This design was run with modified .lib files in place of the original ASAP7 PDK's. Gate delays, capacitances and power were changed (see the excerpt below), so these are not the results of the original ASAP7. The PDK's .lef, .gds and wire RC files are unchanged.

$ cat src/rtl/spi_slave_rx_pkg.sv
// spi_slave_rx_pkg: receiver state encoding and parameter defaults shared with the SPI master
package spi_slave_rx_pkg;
  typedef enum logic {IDLE, RECV} spi_state_e;
  localparam int SPI_N = 8;
  localparam int SYNC_MIN = 2;
endpackage

$ cat src/rtl/sync_fifo.sv
// sync_fifo: single-clock FIFO with registered head-of-queue read and overflow-safe push
module sync_fifo #(
  parameter int WIDTH = 8,
  parameter int DEPTH = 4
) (
  input  logic             clk,
  input  logic             reset,
  input  logic             push,
  input  logic             pop,
  input  logic [WIDTH-1:0] wdata,
  output logic [WIDTH-1:0] rdata,
  output logic             full,
  output logic             empty
);
  localparam int AW = $clog2(DEPTH);
  logic [WIDTH-1:0] mem [DEPTH];
  logic [AW:0] wptr, rptr, rptr_nx;
  logic do_push, do_pop;
  assign full = (wptr[AW] != rptr[AW]) && (wptr[AW-1:0] == rptr[AW-1:0]);
  assign empty = wptr == rptr;
  assign do_pop = pop && !empty;
  assign do_push = push && (!full || do_pop);
  assign rptr_nx = rptr + (AW+1)'(do_pop);
  always_ff @(posedge clk)
    if (do_push) mem[wptr[AW-1:0]] <= wdata;
  // rdata tracks the next head; a push into an effectively empty queue bypasses the array
  always_ff @(posedge clk or negedge reset)
    if (!reset) begin
      wptr <= '0;
      rptr <= '0;
      rdata <= '0;
    end else begin
      if (do_push) wptr <= wptr + 1'b1;
      rptr <= rptr_nx;
      rdata <= (do_push && rptr_nx[AW-1:0] == wptr[AW-1:0]) ? wdata : mem[rptr_nx[AW-1:0]];
    end
endmodule

$ cat src/rtl/spi_slave_rx.sv
// spi_slave_rx: SPI slave receiver, MSB-first N-bit words into a valid/ready FIFO
module spi_slave_rx
  import spi_slave_rx_pkg::*;
#(
  parameter int N = SPI_N,
  parameter int SYNC_STAGES = SYNC_MIN,
  parameter int FIFO_DEPTH = 4
) (
  input  logic         clk,
  input  logic         reset,
  input  logic         sclk,
  input  logic         cs,
  input  logic         mosi,
  output logic [N-1:0] out_data,
  output logic         out_valid,
  input  logic         out_ready,
  output logic         overrun,
  output logic         frame_err
);
  localparam int SS = (SYNC_STAGES < SYNC_MIN) ? SYNC_MIN : SYNC_STAGES;
  localparam int CW = $clog2(N);
  logic [SS-1:0] sclk_q, cs_q, mosi_q;
  logic sclk_d, cs_d, mosi_d;
  logic sclk_rise, cs_fall, cs_rise;
  spi_state_e state, state_nx;
  logic [N-1:0] shreg, shreg_nx;
  logic [CW-1:0] cnt, cnt_nx;
  logic last, push, pop, full, empty, err_nx;
  always_ff @(posedge clk or negedge reset)
    if (!reset) begin
      sclk_q <= '0;
      cs_q <= '1;
      mosi_q <= '0;
      sclk_d <= 1'b0;
      cs_d <= 1'b1;
      mosi_d <= 1'b0;
    end else begin
      sclk_q <= {sclk_q[SS-2:0], sclk};
      cs_q <= {cs_q[SS-2:0], cs};
      mosi_q <= {mosi_q[SS-2:0], mosi};
      sclk_d <= sclk_q[SS-1];
      cs_d <= cs_q[SS-1];
      mosi_d <= mosi_q[SS-1];
    end
  assign sclk_rise = sclk_q[SS-1] && !sclk_d;
  assign cs_fall = cs_d && !cs_q[SS-1];
  assign cs_rise = !cs_d && cs_q[SS-1];
  // a word completing in the same cycle cs rises is still pushed and is not a framing error
  always_comb begin
    state_nx = state;
    shreg_nx = shreg;
    cnt_nx = cnt;
    push = 1'b0;
    err_nx = 1'b0;
    last = cnt == CW'(N-1);
    if (state == IDLE) begin
      cnt_nx = '0;
      if (cs_fall) state_nx = RECV;
    end else begin
      if (sclk_rise) begin
        shreg_nx = {shreg[N-2:0], mosi_d};
        cnt_nx = last ? '0 : cnt + 1'b1;
        push = last;
      end
      if (cs_rise) begin
        state_nx = IDLE;
        cnt_nx = '0;
        err_nx = (cnt != '0 || sclk_rise) && !push;
      end
    end
  end
  always_ff @(posedge clk or negedge reset)
    if (!reset) begin
      state <= IDLE;
      shreg <= '0;
      cnt <= '0;
      frame_err <= 1'b0;
      overrun <= 1'b0;
    end else begin
      state <= state_nx;
      shreg <= shreg_nx;
      cnt <= cnt_nx;
      frame_err <= err_nx;
      overrun <= push && full && !pop;
    end
  assign out_valid = !empty;
  assign pop = out_valid && out_ready;
  sync_fifo #(.WIDTH(N), .DEPTH(FIFO_DEPTH)) u_fifo (
    .clk(clk),
    .reset(reset),
    .push(push),
    .pop(pop),
    .wdata(shreg_nx),
    .rdata(out_data),
    .full(full),
    .empty(empty)
  );
endmodule

$ cat config.mk
export PLATFORM = asap7
export DESIGN_NAME = spi_slave_rx
export DESIGN_NICKNAME = d
export VERILOG_FILES = /design/src/rtl/spi_slave_rx_pkg.sv /design/src/rtl/sync_fifo.sv /design/src/rtl/spi_slave_rx.sv
export SDC_FILE = /design/constraint.sdc
export NUM_CORES = 1
export LEC_CHECK = 0
export ABC_CLOCK_PERIOD_IN_PS = 480
export BC_NLDM_LIB_FILES = /design/modified/asap7sc7p5t_AO_RVT_FF_nldm_211120.lib /design/modified/asap7sc7p5t_INVBUF_RVT_FF_nldm_220122.lib /design/modified/asap7sc7p5t_OA_RVT_FF_nldm_211120.lib /design/modified/asap7sc7p5t_SIMPLE_RVT_FF_nldm_211120.lib /design/modified/asap7sc7p5t_SEQ_RVT_FF_nldm_220123.lib
export BUFFER_PORTS_ARGS = -buffer_cell BUFx4_ASAP7_75t_R
export CAP_MARGIN = 20
export CORE_MARGIN = 0.5
export CORE_UTILIZATION = 50
export CORNER = BC
export DETAILED_ROUTE_END_ITERATION = 8
export PLACE_DENSITY_LB_ADDON = 0.25
export SETUP_SLACK_MARGIN = 2.0
export SYNTH_ARGS = -nofsm -noshare
export SYNTH_HDL_FRONTEND = slang
export SYNTH_SLANG_ARGS = --single-unit
$ cat constraint.sdc
# times in ps, capacitances in fF
create_clock -name clk -period 480 [get_ports clk]
set_clock_uncertainty 15 [all_clocks]
set_input_delay 96 -clock clk [delete_from_list [all_inputs] [get_ports clk]]
set_output_delay 96 -clock clk [all_outputs]
set_load 2 [all_outputs]
$ cat asap7_excerpts/config.mk
# Some lines of asap7/config.mk
# A value set with ?= is a default, which the design's own settings replace.
export DONT_USE_CELLS          = *x1p*_ASAP7* *xp*_ASAP7*
export DONT_USE_CELLS          += SDF* ICG*
export MIN_ROUTING_LAYER       ?= M2
export MIN_CLK_ROUTING_LAYER   ?= M4
export MAX_ROUTING_LAYER       ?= M7
$ cat asap7_excerpts/tech.lef
# Some lines of asap7/lef/asap7_tech_1x_201209.lef
LAYER M1
  TYPE ROUTING ;
  DIRECTION VERTICAL ;
  PITCH 0.036 ;
  WIDTH 0.018 ;
END M1
LAYER M2
  TYPE ROUTING ;
  DIRECTION HORIZONTAL ;
  WIDTH 0.018 ;
  PITCH 0.045 0.036 ;
END M2
LAYER M3
  TYPE ROUTING ;
  DIRECTION VERTICAL ;
  PITCH 0.036 ;
  WIDTH 0.018 ;
END M3
LAYER M4
  TYPE ROUTING ;
  DIRECTION HORIZONTAL ;
  PITCH 0.048 ;
  WIDTH 0.024 ;
END M4
LAYER M5
  TYPE ROUTING ;
  DIRECTION VERTICAL ;
  PITCH 0.048 ;
  WIDTH 0.024 ;
END M5
LAYER M6
  TYPE ROUTING ;
  DIRECTION HORIZONTAL ;
  PITCH 0.064 ;
  WIDTH 0.032 ;
END M6
LAYER M7
  TYPE ROUTING ;
  DIRECTION VERTICAL ;
  PITCH 0.064 ;
  WIDTH 0.032 ;
  TYPE ROUTING ;
  DIRECTION VERTICAL ;
END M7
# Some lines of asap7/lef/asap7sc7p5t_28_R_1x_220121a.lef
SITE asap7sc7p5t
  CLASS CORE ;
  SIZE 0.054 BY 0.270 ;
END asap7sc7p5t
$ cat asap7_excerpts/setRC.tcl
# Some lines of asap7/setRC.tcl
# Resistance in kohm and capacitance in fF, per um of wire. Final timing uses extracted values instead.
set_layer_rc -layer M2 -resistance 4.62311E-02 -capacitance 1.84542E-01
set_layer_rc -layer M3 -resistance 3.63251E-02 -capacitance 1.53955E-01
set_layer_rc -layer M4 -resistance 2.03083E-02 -capacitance 1.89434E-01
set_layer_rc -layer M5 -resistance 1.93005E-02 -capacitance 1.71593E-01
set_layer_rc -layer M6 -resistance 1.18619E-02 -capacitance 1.76146E-01
set_layer_rc -layer M7 -resistance 1.25311E-02 -capacitance 1.47030E-01
set_wire_rc -signal -resistance 3.23151E-02 -capacitance 1.73323E-01
set_wire_rc -clock -resistance 5.13971E-02 -capacitance 1.44549E-01
$ cat asap7_excerpts/modified/cells.lib
/* modified .lib (not the original values) */
/* Excerpt of the modified library that the flow read. Cells: for some kinds of gate, the type with
   the most instances after synthesis of the first run. Some cells of the worst setup path after
   layout of the first run are included. Delay tables are given for some arcs of that path, cut to
   the rows and columns near its slews and loads. Further tables are examples, with their first few
   index points only. All files have the units and conditions of the first. Other cells, attributes
   and tables are omitted. */
/* /design/modified/asap7sc7p5t_AO_RVT_FF_nldm_211120.lib (modified) */
library (asap7sc7p5t_AO_RVT_FF_nldm_211120) {
  delay_model : table_lookup;
  capacitive_load_unit (1,ff);
  leakage_power_unit : "1pW";
  time_unit : "1ps";
  voltage_unit : "1V";
  nom_voltage : 0.77;
  lu_table_template (delay_template_7x7_x1) {
    variable_1 : input_net_transition;
    variable_2 : total_output_net_capacitance;
  }
  cell (AOI21x1_ASAP7_75t_R) {
    area : 0.11664;
    leakage_power () {
      value : 104.222;
    }
    pin (Y) {
      direction : output;
      function : "(!A1 * !B) + (!A2 * !B)";
      max_capacitance : 23.04;
      timing () {
        related_pin : "A1";
        timing_sense : negative_unate;
        timing_type : combinational;
        cell_rise (delay_template_7x7_x1) {
          index_1 ("5, 10, 20");
          index_2 ("0.36, 0.72, 1.44");
          values ( \
            "5.25196, 6.16385, 7.9013", \
            "6.07935, 7.09308, 8.86063", \
            "7.21134, 8.37861, 10.4626" \
          );
        }
      }
    }
    pin (A1) {
      direction : input;
      capacitance : 1.30178;
      rise_capacitance : 1.28444;
      fall_capacitance : 1.30178;
    }
    pin (A2) {
      direction : input;
      capacitance : 1.14426;
      rise_capacitance : 1.14328;
      fall_capacitance : 1.14426;
    }
    pin (B) {
      direction : input;
      capacitance : 1.3037;
      rise_capacitance : 1.3037;
      fall_capacitance : 1.30109;
    }
  }
}
/* /design/modified/asap7sc7p5t_INVBUF_RVT_FF_nldm_220122.lib (modified) */
library (asap7sc7p5t_INVBUF_RVT_FF_nldm_211120) {
  lu_table_template (delay_template_7x7_x1) {
    variable_1 : input_net_transition;
    variable_2 : total_output_net_capacitance;
  }
  cell (BUFx2_ASAP7_75t_R) {
    area : 0.0729;
    leakage_power () {
      value : 99.1556;
    }
    pin (Y) {
      direction : output;
      function : "A";
      max_capacitance : 92.16;
    }
    pin (A) {
      direction : input;
      capacitance : 0.646287;
      rise_capacitance : 0.646287;
      fall_capacitance : 0.645911;
    }
  }
  cell (BUFx4_ASAP7_75t_R) {
    area : 0.10206;
    pin (Y) {
      direction : output;
      function : "A";
      max_capacitance : 184.32;
      timing () {
        related_pin : "A";
        timing_sense : positive_unate;
        timing_type : combinational;
        cell_fall (delay_template_7x7_x1) {
          index_1 ("40, 80");
          index_2 ("2.88, 5.76");
          values ( \
            "22.601, 24.5891", \
            "29.2471, 31.3842" \
          );
        }
      }
    }
    pin (A) {
      direction : input;
      capacitance : 0.651802;
      rise_capacitance : 0.651802;
      fall_capacitance : 0.651268;
    }
  }
  cell (INVx1_ASAP7_75t_R) {
    area : 0.04374;
    leakage_power () {
      value : 52.1859;
    }
    pin (Y) {
      direction : output;
      function : "!A";
      max_capacitance : 46.08;
    }
    pin (A) {
      direction : input;
      capacitance : 0.55381;
      rise_capacitance : 0.553779;
      fall_capacitance : 0.55381;
    }
  }
  cell (INVx2_ASAP7_75t_R) {
    area : 0.05832;
    pin (Y) {
      direction : output;
      function : "!A";
      max_capacitance : 92.16;
      timing () {
        related_pin : "A";
        timing_sense : negative_unate;
        timing_type : combinational;
        cell_fall (delay_template_7x7_x1) {
          index_1 ("10, 20, 40");
          index_2 ("11.52, 23.04");
          values ( \
            "18.61, 32.4388", \
            "21.8507, 35.7371", \
            "28.0639, 42.4873" \
          );
        }
      }
    }
    pin (A) {
      direction : input;
      capacitance : 1.06956;
      rise_capacitance : 1.06879;
      fall_capacitance : 1.06956;
    }
  }
}
/* /design/modified/asap7sc7p5t_OA_RVT_FF_nldm_211120.lib (modified) */
library (asap7sc7p5t_OA_RVT_FF_nldm_211120) {
  lu_table_template (delay_template_7x7_x1) {
    variable_1 : input_net_transition;
    variable_2 : total_output_net_capacitance;
  }
  power_lut_template (power_template_7x7_x1) {
    variable_1 : input_transition_time;
    variable_2 : total_output_net_capacitance;
  }
  cell (OA21x2_ASAP7_75t_R) {
    area : 0.10206;
    leakage_power () {
      value : 226.131;
    }
    pin (Y) {
      direction : output;
      function : "(A1 * B) + (A2 * B)";
      max_capacitance : 92.16;
      timing () {
        related_pin : "A1";
        timing_sense : positive_unate;
        timing_type : combinational;
        cell_rise (delay_template_7x7_x1) {
          index_1 ("5, 10, 20");
          index_2 ("1.44, 2.88");
          values ( \
            "15.6223, 18.15", \
            "17.0821, 19.6103", \
            "19.8808, 22.383" \
          );
        }
      }
      internal_power () {
        related_pin : "B";
        when : "(!A1 * A2)";
        rise_power (power_template_7x7_x1) {
          index_1 ("5, 10, 20");
          index_2 ("1.44, 2.88");
          values ( \
            "0.378081, 0.395578", \
            "0.367807, 0.384143", \
            "0.359526, 0.371215" \
          );
        }
      }
    }
    pin (A1) {
      direction : input;
      capacitance : 0.742028;
      rise_capacitance : 0.732144;
      fall_capacitance : 0.742028;
    }
    pin (A2) {
      direction : input;
      capacitance : 0.778188;
      rise_capacitance : 0.778188;
      fall_capacitance : 0.778105;
    }
    pin (B) {
      direction : input;
      capacitance : 0.763585;
      rise_capacitance : 0.763585;
      fall_capacitance : 0.755102;
    }
  }
}
/* /design/modified/asap7sc7p5t_SIMPLE_RVT_FF_nldm_211120.lib (modified) */
library (asap7sc7p5t_SIMPLE_RVT_FF_nldm_250407) {
  lu_table_template (delay_template_7x7) {
    variable_1 : input_net_transition;
    variable_2 : total_output_net_capacitance;
  }
  power_lut_template (power_template_7x7) {
    variable_1 : input_transition_time;
    variable_2 : total_output_net_capacitance;
  }
  cell (AND3x1_ASAP7_75t_R) {
    area : 0.08748;
    pin (Y) {
      direction : output;
      function : "(A * B * C)";
      max_capacitance : 46.08;
      timing () {
        related_pin : "B";
        timing_sense : positive_unate;
        timing_type : combinational;
        cell_rise (delay_template_7x7) {
          index_1 ("40, 80");
          index_2 ("0.72, 1.44, 2.88");
          values ( \
            "19.3832, 21.7164, 25.6874", \
            "22.8223, 25.2018, 29.2084" \
          );
        }
      }
    }
    pin (A) {
      direction : input;
      capacitance : 0.653322;
      rise_capacitance : 0.652422;
      fall_capacitance : 0.653322;
    }
    pin (B) {
      direction : input;
      capacitance : 0.612447;
      rise_capacitance : 0.612447;
      fall_capacitance : 0.601276;
    }
    pin (C) {
      direction : input;
      capacitance : 0.645417;
      rise_capacitance : 0.645417;
      fall_capacitance : 0.633478;
    }
  }
  cell (AND4x1_ASAP7_75t_R) {
    area : 0.10206;
    cell_leakage_power : 141.17;
    leakage_power () {
      value : 141.17;
    }
    pin (Y) {
      direction : output;
      function : "(A * B * C * D)";
      max_capacitance : 46.08;
    }
    pin (A) {
      direction : input;
      capacitance : 0.65759;
      rise_capacitance : 0.656388;
      fall_capacitance : 0.65759;
    }
    pin (B) {
      direction : input;
      capacitance : 0.613859;
      rise_capacitance : 0.613859;
      fall_capacitance : 0.603316;
    }
    pin (C) {
      direction : input;
      capacitance : 0.612111;
      rise_capacitance : 0.612111;
      fall_capacitance : 0.600632;
    }
    pin (D) {
      direction : input;
      capacitance : 0.630056;
      rise_capacitance : 0.630056;
      fall_capacitance : 0.617848;
    }
  }
  cell (NAND2x1_ASAP7_75t_R) {
    area : 0.08748;
    cell_leakage_power : 146.046;
    leakage_power () {
      value : 146.046;
    }
    pin (Y) {
      direction : output;
      function : "(!A) + (!B)";
      max_capacitance : 46.08;
      timing () {
        related_pin : "A";
        timing_sense : negative_unate;
        timing_type : combinational;
        cell_rise (delay_template_7x7) {
          index_1 ("5, 10");
          index_2 ("0.72, 1.44, 2.88");
          values ( \
            "4.34277, 5.46403, 7.64361", \
            "5.26063, 6.38859, 8.58301" \
          );
        }
      }
      internal_power () {
        related_pin : "B";
        rise_power (power_template_7x7) {
          index_1 ("5, 10");
          index_2 ("0.72, 1.44");
          values ( \
            "0.362589, 0.396427", \
            "0.330702, 0.36006" \
          );
        }
      }
    }
    pin (A) {
      direction : input;
      capacitance : 1.21925;
      rise_capacitance : 1.21925;
      fall_capacitance : 1.1812;
    }
    pin (B) {
      direction : input;
      capacitance : 1.22102;
      rise_capacitance : 1.2192;
      fall_capacitance : 1.22102;
    }
  }
  cell (NOR2x1_ASAP7_75t_R) {
    area : 0.08748;
    cell_leakage_power : 59.6348;
    leakage_power () {
      value : 59.6348;
    }
    pin (Y) {
      direction : output;
      function : "(!A * !B)";
      max_capacitance : 46.08;
      timing () {
        related_pin : "A";
        timing_sense : negative_unate;
        timing_type : combinational;
        cell_rise (delay_template_7x7) {
          index_1 ("5, 10");
          index_2 ("0.72, 1.44");
          values ( \
            "3.98137, 5.08985", \
            "4.69651, 5.84037" \
          );
        }
      }
    }
    pin (A) {
      direction : input;
      capacitance : 0.980496;
      rise_capacitance : 0.947475;
      fall_capacitance : 0.980496;
    }
    pin (B) {
      direction : input;
      capacitance : 0.993771;
      rise_capacitance : 0.993771;
      fall_capacitance : 0.992007;
    }
  }
  cell (OR3x1_ASAP7_75t_R) {
    area : 0.08748;
    cell_leakage_power : 109.21;
    leakage_power () {
      value : 109.21;
    }
    pin (Y) {
      direction : output;
      function : "(A) + (B) + (C)";
      max_capacitance : 46.08;
      timing () {
        related_pin : "A";
        timing_sense : positive_unate;
        timing_type : combinational;
        cell_rise (delay_template_7x7) {
          index_1 ("5, 10");
          index_2 ("0.72, 1.44, 2.88");
          values ( \
            "7.589, 9.17024, 12.134", \
            "8.65807, 10.2413, 13.2108" \
          );
        }
      }
    }
    pin (A) {
      direction : input;
      capacitance : 0.575252;
      rise_capacitance : 0.575252;
      fall_capacitance : 0.574171;
    }
    pin (B) {
      direction : input;
      capacitance : 0.539605;
      rise_capacitance : 0.529285;
      fall_capacitance : 0.539605;
    }
    pin (C) {
      direction : input;
      capacitance : 0.568716;
      rise_capacitance : 0.557183;
      fall_capacitance : 0.568716;
    }
  }
  cell (TIEHIx1_ASAP7_75t_R) {
    area : 0.04374;
    cell_leakage_power : 1.6951;
    leakage_power () {
      value : 1.6951;
    }
    pin (H) {
      direction : output;
      function : "1";
    }
  }
  cell (XNOR2x1_ASAP7_75t_R) {
    area : 0.17496;
    pin (Y) {
      direction : output;
      function : "(A * B) + (!A * !B)";
      max_capacitance : 46.08;
      timing () {
        related_pin : "B";
        timing_sense : non_unate;
        timing_type : combinational;
        cell_rise (delay_template_7x7) {
          index_1 ("40, 80, 160, 320");
          index_2 ("2.88, 5.76");
          values ( \
            "21.7954, 30.5779", \
            "27.7617, 38.2537", \
            "36.5641, 49.6165", \
            "50.1275, 66.3173" \
          );
        }
      }
    }
    pin (A) {
      direction : input;
      capacitance : 1.63078;
      rise_capacitance : 1.58748;
      fall_capacitance : 1.63078;
    }
    pin (B) {
      direction : input;
      capacitance : 1.64826;
      rise_capacitance : 1.6344;
      fall_capacitance : 1.64826;
    }
  }
  cell (XOR2x2_ASAP7_75t_R) {
    area : 0.16038;
    cell_leakage_power : 223.962;
    leakage_power () {
      value : 223.962;
    }
    pin (Y) {
      direction : output;
      function : "(A * !B) + (!A * B)";
      max_capacitance : 92.16;
    }
    pin (A) {
      direction : input;
      capacitance : 0.965951;
      rise_capacitance : 0.891157;
      fall_capacitance : 0.965951;
    }
    pin (B) {
      direction : input;
      capacitance : 1.04929;
      rise_capacitance : 1.04929;
      fall_capacitance : 1.04294;
    }
  }
}
/* /design/modified/asap7sc7p5t_SEQ_RVT_FF_nldm_220123.lib (modified) */
library (asap7sc7p5t_SEQ_RVT_FF_nldm_220123) {
  lu_table_template (delay_template_7x7) {
    variable_1 : input_net_transition;
    variable_2 : total_output_net_capacitance;
  }
  power_lut_template (passive_power_template_7x1) {
    variable_1 : input_transition_time;
  }
  cell (DFFASRHQNx1_ASAP7_75t_R) {
    area : 0.37908;
    leakage_power () {
      value : 335.581;
    }
    pin (QN) {
      direction : output;
      function : "IQN";
      max_capacitance : 46.08;
      timing () {
        related_pin : "CLK";
        timing_sense : non_unate;
        timing_type : rising_edge;
        cell_rise (delay_template_7x7) {
          index_1 ("10, 20, 40, 80");
          index_2 ("5.76, 11.52, 23.04, 46.08");
          values ( \
            "55.7841, 71.7891, 101.585, 160.478", \
            "58.4135, 74.4125, 104.209, 163.114", \
            "62.2233, 78.2158, 108.031, 166.841", \
            "67.2097, 83.2108, 112.962, 171.935" \
          );
        }
      }
    }
    pin (CLK) {
      direction : input;
      capacitance : 0.593719;
      rise_capacitance : 0.593719;
      fall_capacitance : 0.59349;
      internal_power () {
        when : "(!D * !RESETN * !SETN * !QN)";
        rise_power (passive_power_template_7x1) {
          index_1 ("5, 10, 20");
          values ( \
            "0.50844, 0.501083, 0.493957" \
          );
        }
      }
    }
    pin (D) {
      direction : input;
      capacitance : 0.735646;
      rise_capacitance : 0.735646;
      fall_capacitance : 0.732203;
    }
    pin (RESETN) {
      direction : input;
      capacitance : 0.947433;
      rise_capacitance : 0.947433;
      fall_capacitance : 0.944358;
    }
    pin (SETN) {
      direction : input;
      capacitance : 1.37406;
      rise_capacitance : 1.37129;
      fall_capacitance : 1.37406;
    }
    ff (IQN,IQNN) {
      clear : "!SETN";
      clocked_on : "CLK";
      next_state : "!D";
      preset : "!RESETN";
    }
  }
}
The following results are with the modified .lib, not the original.
# --- Word level (Yosys, flattened, before mapping) ---
# Memories as Yosys holds them, arrays and structs flattened. A register that Yosys moved wholly into a read port is not among the register bits.
# Cells that the tools add are included.
totals:
  wordCells: 59
  inputBits: 6
  romBits: 0
  ramBits: 32
  output_inout_bits: 11
  latch_bits: 0
  register_bits: 29
  mem_count: 1
classes:
  n_bitwise: 0
  n_reduce_logical: 21
  n_eq_ne: 5
  div: 0
  order_cmp: 0
  mux: 16
  shifts: 0
  multipliers: 0
  addsub: 3
mem_list:
  columns: ["memory", "words", "word_bits", "rd", "rd_ports_with_merged_regs", "wr", "line_no", "text"]
  rows:
  - ["u_fifo.mem", 4, 8, 1, 1, 1, "sync_fifo.sv:16", "logic [WIDTH-1:0] mem [DEPTH];"]
ops:
  columns: ["operator", "count"]
  rows:
  - ["8-bit two-way mux", 2]
  - ["3-bit two-way mux", 4]
  - ["1-bit logical AND", 10]
  - ["1-bit two-way mux", 10]
  - ["1-bit zero test", 8]
  - ["3-bit by 1-bit adder with 3-bit output, second input constant", 2]
  - ["3-bit by 1-bit adder with 3-bit output", 1]
  - ["3-bit equality test", 1]
  - ["3-bit equality test, second input constant", 1]
  - ["3-bit != test, second input constant", 1]
  - ["3-bit nonzero test", 1]
  - ["2-bit equality test", 1]
  - ["1-bit logical OR", 2]
  - ["1-bit != test", 1]

# --- Depth between registers and ports, before layout ---
# Gate-level depths: netlist of the first run.
logic_depth:
  ltp_word: 8
  mapped_depth: 8
  depth_no_buf: 6

# --- Cells and area by module ---
# A second synthesis of the first run with hierarchy kept.
hier_totals:
  cells_unflattened: 381
  hier_area_um2: 53.917
by_module_without_submodules:
  columns: ["mod", "cells_each", "area_each_um2", "n_inst"]
  rows:
  - ["sync_fifo", 301, 39.935, 1]
  - ["spi_slave_rx", 80, 13.982, 1]

# --- Least setup slack after synthesis of the first run ---
# OpenSTA, ideal clock, no wires.
synth_timing:
  kind: "input -> register"
  from: "in out_ready"
  to: "reg u_fifo.rdata[4], read port of u_fifo.mem"
  slack_ps: 230.1
  required_ps: 450.7
  stages: 6
  path_buffers: 1
  arrival_time_ps: 220.6
  setup_time_ps: 14.3
  path_cell_list: "BUFx2 INVx2 AO31x2 XNOR2x2 AO211x2 OA31x2"
synth_via:
  elab_chain_cells: 3
synth_rtl:
  columns: ["element", "line_no", "text"]
  rows:
  - ["start: declaration", "spi_slave_rx.sv:16", "input logic out_ready,"]
  - ["1-bit logical AND", "spi_slave_rx.sv:87", "assign pop = out_valid && out_ready;"]
  - ["1-bit logical AND", "sync_fifo.sv:21", "assign do_pop = pop && !empty;"]
  - ["3-bit by 1-bit adder with 3-bit output", "sync_fifo.sv:23", "assign rptr_nx = rptr + (AW+1)'(do_pop);"]
  - ["via u_fifo.rptr_nx[0]", "sync_fifo.sv:17", "logic [AW:0] wptr, rptr, rptr_nx;"]
  - ["end: declaration", "sync_fifo.sv:11", "output logic [WIDTH-1:0] rdata,"]
# The timed path passes the listed nets, and every way through them passes these cells.
# A chain may end at the register's enable or synchronous reset.

# --- Worst setup path in the final report of the first run ---
layout_timing:
  from: "reg u_fifo.rptr[1]"
  to: "out out_valid"
layout_via:
  elab_chain_cells: 2
layout_rtl:
  columns: ["element", "line_no", "text"]
  rows:
  - ["start: declaration", "sync_fifo.sv:17", null]
  - ["start signal: assignment", "sync_fifo.sv:34", "rptr <= rptr_nx;"]
  - ["3-bit equality test", "sync_fifo.sv:20", "assign empty = wptr == rptr;"]
  - ["1-bit zero test", "spi_slave_rx.sv:86", "assign out_valid = !empty;"]
  - ["end: declaration", "spi_slave_rx.sv:15", "output logic out_valid,"]
# No other way between the ends.

# --- The excerpt's cells in the synthesized netlist of the first run ---
synth_cell_usage:
  columns: ["cell", "count", "total_area_um2"]
  rows:
  - ["OA21x2", 44, 4.491]
  - ["NAND2x1", 38, 3.324]
  - ["DFFASRHQNx1", 37, 14.026]
  - ["INVx1", 37, 1.618]
  - ["AND4x1", 25, 2.552]
  - ["OR3x1", 25, 2.187]
  - ["BUFx2", 18, 1.312]
  - ["AOI21x1", 15, 1.750]
  - ["AND3x1", 14, 1.225]
  - ["NOR2x1", 10, 0.875]
  - ["XOR2x2", 4, 0.642]
  - ["XNOR2x1", 3, 0.525]
  - ["INVx2", 2, 0.117]
  - ["TIEHIx1", 1, 0.044]
  - ["other types (18)", 120, 21.068]
  - ["total", 393, 55.754]

# --- Worst setup path after layout of the first run, arc by arc ---
# With extracted wires. A load is pins plus wire; the timer also models wire resistance, so a delay can differ from the table's value at that load.
layout_path_start:
  kind: "register -> output"
  launch_clock_arrival_ps: 35.8
layout_arcs:
  columns: ["cell", "pins", "edge_in_out", "input_wire_delay_ps", "input_transition_ps", "load_cap_fF", "cell_delay_ps"]
  rows:
  - ["DFFASRHQNx1", "CLK->QN", "rise->rise", 0.0, 22.7, 19.63, 93.3]
  - ["XNOR2x1", "B->Y", "rise->rise", 5.5, 127.8, 4.73, 40.5]
  - ["AND3x1", "B->Y", "rise->rise", 0.3, 54.3, 2.59, 26.1]
  - ["INVx2", "A->Y", "rise->fall", 0.1, 18.3, 17.02, 24.9]
  - ["BUFx4", "A->Y", "fall->fall", 1.2, 51.4, 2.34, 24.0]
layout_path_end:
  arrival_time_ps: 252.1
  required_ps: 369.0
  slack_ps: 116.9

The following results are with the modified .lib, not the original.
==> results of run 1 <==
==> state kept, by name (all words and copies together), names as in the netlist, 2 cells and up <==
signal and flops:
u_fifo.wptr 3, cnt 3, u_fifo.rptr 3, mosi_q 2, u_fifo.rdata 8, shreg 8, cs_q 2, u_fifo.mem 32
sclk_q 2
==> critical path: cells and delay by family (launching register included) <==
| kind | cells | cell delay [ps] |
|---|---|---|
| AND/OR/NAND/NOR | 1 | 26 |
| flip-flops | 1 | 93 |
| buffers and inverters | 2 | 49 |
| XOR/XNOR | 1 | 41 |
==> layout by cell type (no fill, tap or decap), types with 7 or more instances in the layout <==
master	instances
BUFx4	16
BUFx2	9
OR5x1	15
OA21x2	44
DFFASRHQNx1	37
INVx1	37
OR3x1	25
AND3x1	14
TIEHIx1	37
AND2x2	7
AOI21x1	15
AND4x1	25
AO211x2	9
DFFHQNx1	32
OA31x2	7
NOR2x1	10
NAND2x1	38
OR4x1	12
==> per-layer routing <==
| metal | part of all wire | global-route usage | up-vias |
|---|---|---|---|
| M1 | - | - | 1431 |
| M2 | 0.39 | 0.228 | 2078 |
| M3 | 0.51 | 0.186 | 211 |
| M4 | 0.086 | 0.0214 | 14 |
| M5 | 0.017 | 0.0264 | 0 |
| M6 | 0 | 0 | 0 |
| M7 | 0 | 0 | - |
==> through the flow <==
step | utilization | worst slack, ps | instances
4_1_cts | 0.567 | 120 | 509
2_1_floorplan | - | 230 | 429
5_1_grt | 0.567 | 106 | 509
6_report | 0.567 | 117 | 509
3_3_place_gp | 0.548 | 165 | 493
3_5_place_dp | 0.548 | 162 | 493
==> power by group through the flow <==
stage	Sequential, mW	Clock, mW	Combinational (mW)
2_1_floorplan	0.352	0	0.252
3_3_place_gp	0.372	0	0.244
3_5_place_dp	0.372	0	0.246
4_1_cts	0.362	0.204	0.246
5_1_grt	0.364	0.210	0.255
6_report	0.362	0.202	0.248
==> worst min path at each step <==
stage,endpoint,slack [ps]
floorplan,cs_q[1]$_DFF_PN1_,15
global placement,cs_q[1]$_DFF_PN1_,15
detailed placement,sclk_q[1]$_DFF_PN0_,16
CTS,sclk_q[1]$_DFF_PN0_,13
finish,sclk_q[1]$_DFF_PN0_,12
global route,sclk_q[1]$_DFF_PN0_,15
==> cell type report <==
type | count | area (µm²) | share of cell area
multi-input cells | 254 | 28.2 | 0.463
inverters | 39 | 1.74 | 0.0285
repair buffers | 18 | 1.81 | 0.0297
clock inverters | 4 | 0.787 | 0.0129
clock buffers | 12 | 1.21 | 0.0199
tie cells | 37 | 1.62 | 0.0266
flip-flops and latches | 69 | 23.4 | 0.383
well taps | 76 | 2.22 | 0.0364
==> cells by family after synthesis <==
kind of cell,after synthesis,synth area share
other,1,0.000785
AO/OA/AOI/OAI,93,0.220
flip-flops,69,0.419
AND/OR/NAND/NOR,151,0.256
XOR/XNOR,10,0.0296
buffers and inverters,69,0.0745
==> results.json, run 1 <==
{
  "die_area_um2": 134,
  "reg2reg_depth": 4,
  "final_area_um2": 60.9,
  "io_buffers": 16,
  "ant_nets": 0,
  "fmax_mhz": 2750,
  "grt_pass1_vias": 3227,
  "die_h_um": 11.6,
  "layout-drive-gt1-share": 0.266,
  "ys_types": 32,
  "internal_power_mw": 0.544,
  "start_util": 0.519,
  "synth_flop_cell": "DFFASRHQNx1",
  "reg2reg_to": "u_fifo.wptr[2]$_DFFE_PN0P_",
  "cp.required_ps": 369,
  "drv_cap": 0,
  "synth_seq_cells": 69,
  "outcome": "finished clean",
  "power_leakage_nw": 56.3,
  "synth_area_um2": 55.8,
  "cp_max_fo": 19,
  "grt.overflow.total": 0,
  "antenna_cells": 0,
  "hold_start": "sclk_q[0]$_DFF_PN0_",
  "ff2ff_setup_slack_ps": 185,
  "grtUsageTotal": 0.0940,
  "startpoint": "u_fifo.rptr[1]$_DFF_PN0_",
  "final_nets": 434,
  "wl_m2_um": 393,
  "startpoint_type": "flip-flop",
  "power_frac_seq": 0.446,
  "yosysWarnings": 1,
  "place_congestion": 0.572,
  "rr_startpoint": "u_fifo.rptr[1]$_DFF_PN0_",
  "cpPeakStageDelay_ps": 93,
  "comb_power_share": 0.305,
  "netlist.area_leader.share": 0.252,
  "route.m4.wl_um": 87,
  "worst_setup_path_end_kind": "output pin",
  "cts_root_buf": "BUFx2",
  "drt_first_pass_iters": 4,
  "synthArstFlopShare": 0.536,
  "switching_share": 0.329,
  "vias": 3734,
  "timing.hold.ws_ps": 12.3,
  "finalHoldViolCount": 0,
  "clock_sinks": 69,
  "cts_resized": 0,
  "grt_setup_unrepaired": "false",
  "finalCriticalPeriod_ps": 363,
  "totalWireLength_mm": 1.01,
  "crit_arrival_ps": 252,
  "cts_buffers": 9,
  "power_switching_mw": 0.267,
  "crit_type": "reg -> out",
  "clk_path_buf_depth": 2,
  "dp_hpwl_um": 701,
  "die_w_um": 11.6,
  "clk_pin_slew_ps": 23,
  "area_growth_pct": 9.28,
  "wl_m3_um": 514,
  "drtIter0Drc": 74,
  "place_area_um2": 58.9,
  "synthTopCellsByArea": "DFFASRHQNx1 (25%), DFFHQNx1 (17%), OA21x2 (8.1%)",
  "period_share": 0.756,
  "rows": 38,
  "syn_inst": 393,
  "avgViaCountPerCell": 7.34,
  "grt_pass1_wl_mm": 1.58,
  "path_cells": "XNOR2x1, AND3x1, INVx2, BUFx4",
  "setup_viol": 0,
  "slew_violations": 0,
  "ctsHtreeMaxLevel": 3,
  "yosysMostFrequentCell": "OA21x2",
  "cts_setup_buffers": 0,
  "grt_max_degree": 38,
  "crit_slowest_cell": "DFFASRHQNx1",
  "clock_latency_ps": 36,
  "setup-tns-final_ps": 0,
  "ir_worst_vdd_mv": 6.19,
  "hold_class": "reg -> reg",
  "yosysSeqAreaShare": 0.419,
  "cts_tree": "done",
  "ios": 17,
  "clkPwrFrac": 0.249,
  "drc_errors": 0,
  "num-fill-cells": 539,
  "wl_per_cell_um": 1.99,
  "synth.avg_cell_area_um2": 0.142,
  "holdBufCountCts": 0,
  "worst_slew_pin_slew_ps": 128,
  "synth_top_cells_by_count": "OA21x2 (44), NAND2x1 (38), DFFASRHQNx1 (37), INVx1 (37), DFFHQNx1 (32)",
  "synth_top_cell_by_area": "DFFASRHQNx1",
  "max-slew-margin-rel": 0.601,
  "p_per_area_mw_per_mm2": 13300,
  "cp-endpoint": "out_valid",
  "finalPower_mw": 0.811,
  "core_um2": 107,
  "hold_path_depth": 1
}
Power figures use the tool's default switching activity.
==> run 2, diff against run 1 <==
--- a/config.mk
+++ b/config.mk
@@ -5,7 +5,8 @@
 export SDC_FILE = /design/constraint.sdc
 export NUM_CORES = 1
 export LEC_CHECK = 0
-export ABC_CLOCK_PERIOD_IN_PS = 480
+export ABC_AREA = 1
+export ABC_CLOCK_PERIOD_IN_PS = 300
 export BC_NLDM_LIB_FILES = /design/modified/asap7sc7p5t_AO_RVT_FF_nldm_211120.lib /design/modified/asap7sc7p5t_INVBUF_RVT_FF_nldm_220122.lib /design/modified/asap7sc7p5t_OA_RVT_FF_nldm_211120.lib /design/modified/asap7sc7p5t_SIMPLE_RVT_FF_nldm_211120.lib /design/modified/asap7sc7p5t_SEQ_RVT_FF_nldm_220123.lib
 export BUFFER_PORTS_ARGS = -buffer_cell BUFx4_ASAP7_75t_R
 export CAP_MARGIN = 20
==> constraint.sdc (replaced) <==
# times in ps, capacitances in fF
create_clock -name clk -period 300 [get_ports clk]
set_clock_uncertainty 15 [all_clocks]
set_input_delay 60 -clock clk [delete_from_list [all_inputs] [get_ports clk]]
set_output_delay 60 -clock clk [all_outputs]
set_load 2 [all_outputs]
The following results are with the modified .lib, not the original.
==> results.json, run 2 <==
{
  "multiInputGateArea_um2": 25.3,
  "drc_errors": 0,
  "finalHoldViolCount": 0,
  "rows": 38,
  "path_cells": "NOR2x1, INVx2, NAND2x2, NAND3x2, BUFx4",
  "syn_inst": 374,
  "finalPower_mw": 1.50,
  "synthTopCellsByArea": "DFFASRHQNx1 (26%), DFFHQNx1 (17%), NOR3x1 (12%)",
  "final_area_um2": 59.9,
  "worst_setup_path_end_kind": "output pin",
  "layout_common_cells": "INVx1 (58), NOR2x1 (58), AO21x1 (41), NOR3x1 (41)",
  "netlist.area_leader.share": 0.261,
  "cp_max_fo": 5,
  "pre_cts_ws_ps": 87.5,
  "grt_max_degree": 38,
  "grtUsageTotal": 0.0788,
  "drt_first_pass_iters": 4,
  "dp_hpwl_um": 553,
  "drv_cap": 0,
  "area_growth_pct": 11.6,
  "synth_top_cell_by_area": "DFFASRHQNx1",
  "die_h_um": 11.4,
  "cp.required_ps": 225,
  "max-slew-margin-rel": 0.736,
  "yosysSeqAreaShare": 0.435,
  "ios": 17,
  "grt_setup_unrepaired": "false",
  "setup_ws_ps": 66.5,
  "p_per_area_mw_per_mm2": 25000,
  "core_um2": 106,
  "largest_reg_flops": 32,
  "setup_viol": 0,
  "cts_root_buf": "BUFx2",
  "die_w_um": 11.4,
  "ys_types": 27,
  "place_congestion": 0.513,
  "die_area_um2": 129,
  "synth_seq_cells": 69,
  "vias": 2945,
  "clock_latency_ps": 39,
  "clock_sinks": 69,
  "wl_per_cell_um": 1.45,
  "worst_slew_pin_slew_ps": 84.5,
  "period_share": 0.778,
  "grt_pass1_wl_mm": 1.26,
  "cts_buffers": 9,
  "synth_flop_cell": "DFFASRHQNx1",
  "num-fill-cells": 553,
  "cts_tree": "done",
  "holdBufCountCts": 0,
  "crit_type": "reg -> out",
  "yosysWarnings": 1,
  "synth_top_cells_by_count": "INVx1 (58), NOR2x1 (58), AO21x1 (41), NOR3x1 (41), DFFASRHQNx1 (37)",
  "grt_pass1_vias": 2796,
  "final-seq-area_um2": 23.4,
  "synth_area_um2": 53.7,
  "crit_buf_inv": 2,
  "synth.avg_cell_area_um2": 0.143,
  "crit_slowest_cell": "DFFASRHQNx1",
  "final_nets": 433,
  "drtIter0Drc": 49,
  "clk_pin_slew_ps": 27,
  "setup-tns-final_ps": 0,
  "clk_path_buf_depth": 2,
  "cts_setup_buffers": 0,
  "startpoint_type": "flip-flop",
  "critPathTopFamily": "flip-flops",
  "layout-drive-gt1-share": 0.229,
  "crit_arrival_ps": 159,
  "ctsHtreeMaxLevel": 3,
  "hold_class": "in -> reg",
  "fmax_mhz": 4280,
  "cpPeakStageDelay_ps": 66,
  "outcome": "finished clean",
  "grt.overflow.total": 0,
  "place_area_um2": 57.6,
  "cts_resized": 0,
  "timing.hold.ws_ps": 3.44,
  "ant_nets": 0,
  "totalWireLength_um": 735,
  "io_buffers": 16,
  "slew_violations": 0,
  "power_leakage_nw": 48.4,
  "antenna_cells": 0,
  "avgViaCountPerCell": 5.80,
  "ir_worst_vdd_mv": 9.39,
  "synthArstFlopShare": 0.536,
  "start_util": 0.507,
  "finalCriticalPeriod_ps": 234
}
[run 2: worst paths after layout]
check	end	slack (ps)	cells after the start	from
max	out_valid	66	5	u_fifo.rptr[0]$_DFF_PN0_
min in group asynchronous	mosi_q[1]$_DFF_PN0_	4	1	reset
min reg2reg	sclk_q[1]$_DFF_PN0_	16	1	sclk_q[0]$_DFF_PN0_
min	mosi_q[0]$_DFF_PN0_	3	1	mosi
max reg2reg	u_fifo.rdata[2]$_DFF_PN0_	82	11	u_fifo.wptr[1]$_DFFE_PN0P_
max in group asynchronous	cs_d$_DFF_PN1_	216	1	reset
[run 2: report_power, final]
group / internal [mW] / switching, mW
registers: 0.580 / 0.0341
clock network: 0.170 / 0.158
logic: 0.250 / 0.305
total: 0.999 / 0.497
[run 2: kinds of logic (layout without fill, tap and decap cells)]
logic type | count (synthesis) | count (layout) | share of synthesized area
simple gates | 169 | 169 | 0.379
buf+inv | 84 | 106 | 0.0932
flops | 69 | 69 | 0.435
compound gates | 46 | 46 | 0.0766
xor+xnor | 5 | 5 | 0.0152
other cells | 1 | 37 | 0.000815
[run 2: per-stage QoR]
| step | instances | util |
|---|---|---|
| final | 508 | 0.566 |
| after detailed placement | 492 | 0.544 |
| after floorplan | 410 | - |
| after global routing | 508 | 0.566 |
| after CTS | 508 | 0.566 |
| after global placement | 492 | 0.544 |
[run 2: routing by layer]
| metal | wire, µm | GRT usage | vias to the layer above |
|---|---|---|---|
| M7 | 0 | 0 | - |
| M6 | 0 | 0 | 0 |
| M5 | 15 | 0.0238 | 0 |
| M4 | 35 | 0.0237 | 25 |
| M3 | 388 | 0.161 | 97 |
| M2 | 296 | 0.177 | 1609 |
| M1 | - | - | 1214 |
[run 2: final cells by class]
| class | count | area share |
|---|---|---|
| Inverter | 74 | 0.0585 |
| Tap cell | 76 | 0.0370 |
| Clock buffer | 11 | 0.0183 |
| Tie cell | 37 | 0.0270 |
| Clock inverter | 5 | 0.0200 |
| Multi-Input combinational cell | 220 | 0.422 |
| Timing Repair Buffer | 16 | 0.0273 |
| Sequential cell | 69 | 0.390 |
==> run 3, diff against run 2 <==
--- a/config.mk
+++ b/config.mk
@@ -6,7 +6,7 @@
 export NUM_CORES = 1
 export LEC_CHECK = 0
 export ABC_AREA = 1
-export ABC_CLOCK_PERIOD_IN_PS = 300
+export ABC_CLOCK_PERIOD_IN_PS = 190
 export BC_NLDM_LIB_FILES = /design/modified/asap7sc7p5t_AO_RVT_FF_nldm_211120.lib /design/modified/asap7sc7p5t_INVBUF_RVT_FF_nldm_220122.lib /design/modified/asap7sc7p5t_OA_RVT_FF_nldm_211120.lib /design/modified/asap7sc7p5t_SIMPLE_RVT_FF_nldm_211120.lib /design/modified/asap7sc7p5t_SEQ_RVT_FF_nldm_220123.lib
 export BUFFER_PORTS_ARGS = -buffer_cell BUFx4_ASAP7_75t_R
 export CAP_MARGIN = 20
==> constraint.sdc (replaced) <==
# times in ps, capacitances in fF
create_clock -name clk -period 190 [get_ports clk]
set_clock_uncertainty 15 [all_clocks]
set_input_delay 38 -clock clk [delete_from_list [all_inputs] [get_ports clk]]
set_output_delay 38 -clock clk [all_outputs]
set_load 2 [all_outputs]
The following results are with the modified .lib, not the original.
==> results.json, run 3 (synthesis gave the netlist of run 2 again) <==
{
  "place_area_um2": 58.5,
  "avgViaCountPerCell": 5.71,
  "ant_nets": 0,
  "io_buffers": 16,
  "critPathTopFamily": "flip-flops",
  "path_cells": "BUFx3, NOR2x1, NOR2x1, NAND3x2, BUFx6f",
  "layout_common_cells": "INVx1 (58), NOR2x1 (58), AO21x1 (41), NOR3x1 (41)",
  "hold_class": "in -> async",
  "die_h_um": 11.4,
  "cts_root_buf": "BUFx2",
  "timing.hold.ws_ps": 5.86,
  "ir_worst_vdd_mv": 18.2,
  "crit_arrival_ps": 131,
  "drv_cap": 0,
  "layout-drive-gt1-share": 0.302,
  "crit_buf_inv": 2,
  "setup_viol": 0,
  "outcome": "finished clean",
  "grt_setup_unrepaired": "true",
  "instances_no_fill": 553,
  "p_per_area_mw_per_mm2": 42800,
  "crit_type": "reg -> out",
  "largest_reg_flops": 32,
  "cp.required_ps": 137,
  "pre_cts_ws_ps": 9.20,
  "clk_path_buf_depth": 2,
  "drtIter0Drc": 73,
  "grt_pass1_vias": 2950,
  "slew_violations": 0,
  "core_um2": 106,
  "drc_errors": 0,
  "period_share": 0.969,
  "max-slew-margin-rel": 0.826,
  "finalHoldViolCount": 0,
  "cts_tree": "done",
  "setup-tns-final_ps": 0,
  "cp_max_fo": 3,
  "start_util": 0.507,
  "reg2reg_depth": 11,
  "setup_ws_ps": 5.94,
  "grt_pass1_wl_mm": 1.34,
  "crit_slowest_cell": "DFFASRHQNx1",
  "dp_hpwl_um": 560,
  "num-fill-cells": 551,
  "wl_per_cell_um": 1.47,
  "die_w_um": 11.4,
  "antenna_cells": 0,
  "grt_max_degree": 30,
  "rows": 38,
  "crit_cells": 5,
  "power_leakage_nw": 53.2,
  "placed_cells": 502,
  "worst_slew_pin_slew_ps": 55.6,
  "ctsHtreeMaxLevel": 3,
  "fin_util": 0.603,
  "grt.overflow.total": 0,
  "place_congestion": 0.530,
  "area_growth_pct": 19.0,
  "die_area_um2": 129,
  "worst_setup_path_end_kind": "output pin",
  "grtUsageTotal": 0.0845,
  "clock_sinks": 69,
  "crit_top_cell": "NOR2x1",
  "final_area_um2": 63.8,
  "finalPower_mw": 2.73,
  "ios": 17,
  "totalWireLength_um": 813,
  "clk_pin_slew_ps": 27,
  "cpPeakStageDelay_ps": 51,
  "final_nets": 478,
  "clock_latency_ps": 38,
  "finalCriticalPeriod_ps": 184,
  "cts_buffers": 9,
  "drt_first_pass_iters": 2,
  "vias": 3155,
  "fmax_mhz": 5430,
  "startpoint_type": "flip-flop"
}
[run 3: area by class of cell]
cell class	count	area (µm²)	share of cell area
Multi-Input combinational cell	220	25.3	0.396
Sequential cell	69	23.4	0.366
Timing Repair Buffer	61	5.58	0.0875
Inverter	74	3.50	0.0548
Tap cell	76	2.22	0.0347
Tie cell	37	1.62	0.0254
Clock buffer	12	1.60	0.0251
Clock inverter	4	0.700	0.0110
[run 3: timing repair]
action / in CTS / in global routing
setup buffers: 9 / 14
resized for setup: 0 / 3
endpoints found under the hold margin: 40 / 0
pin swaps: 2 / 4
hold buffers: 12 / 0
endpoints found under the setup margin: 1 / 6
[run 3: worst paths after layout]
path | slack [ps] | from | to
worst max-delay path | 6 | u_fifo.rptr[2]$_DFF_PN0_ | out_valid
worst min register to register | 15 | cs_q[0]$_DFF_PN1_ | cs_q[1]$_DFF_PN1_
min in group clk | 8 | out_ready | u_fifo.rptr[1]$_DFF_PN0_
worst max register to register | 6 | u_fifo.rptr[2]$_DFF_PN0_ | u_fifo.rdata[0]$_DFF_PN0_
max in group asynchronous | 119 | reset | shreg[5]$_DFF_PN0_
worst min-delay path | 6 | reset | u_fifo.wptr[0]$_DFFE_PN0P_
[run 3: report_power, final]
| part | switching [mW] | internal, mW |
|---|---|---|
| combinational | 0.538 | 0.573 |
| sequential | 0.0334 | 0.915 |
| clock | 0.248 | 0.426 |
| total | 0.820 | 1.91 |
[run 3: tightest hold or removal path, delay by kind of cell]
kind	cells	cell delay (ps)
buf+inv	3	39
[run 3: per-layer routing]
layer  GRT usage  vias up  wire length [µm]
M1             -     1304                 -
M2         0.195     1704               315
M3         0.173      129               422
M4        0.0234       18                61
M5        0.0215        0                13
M6             0        0                 0
M7             0        -                 0
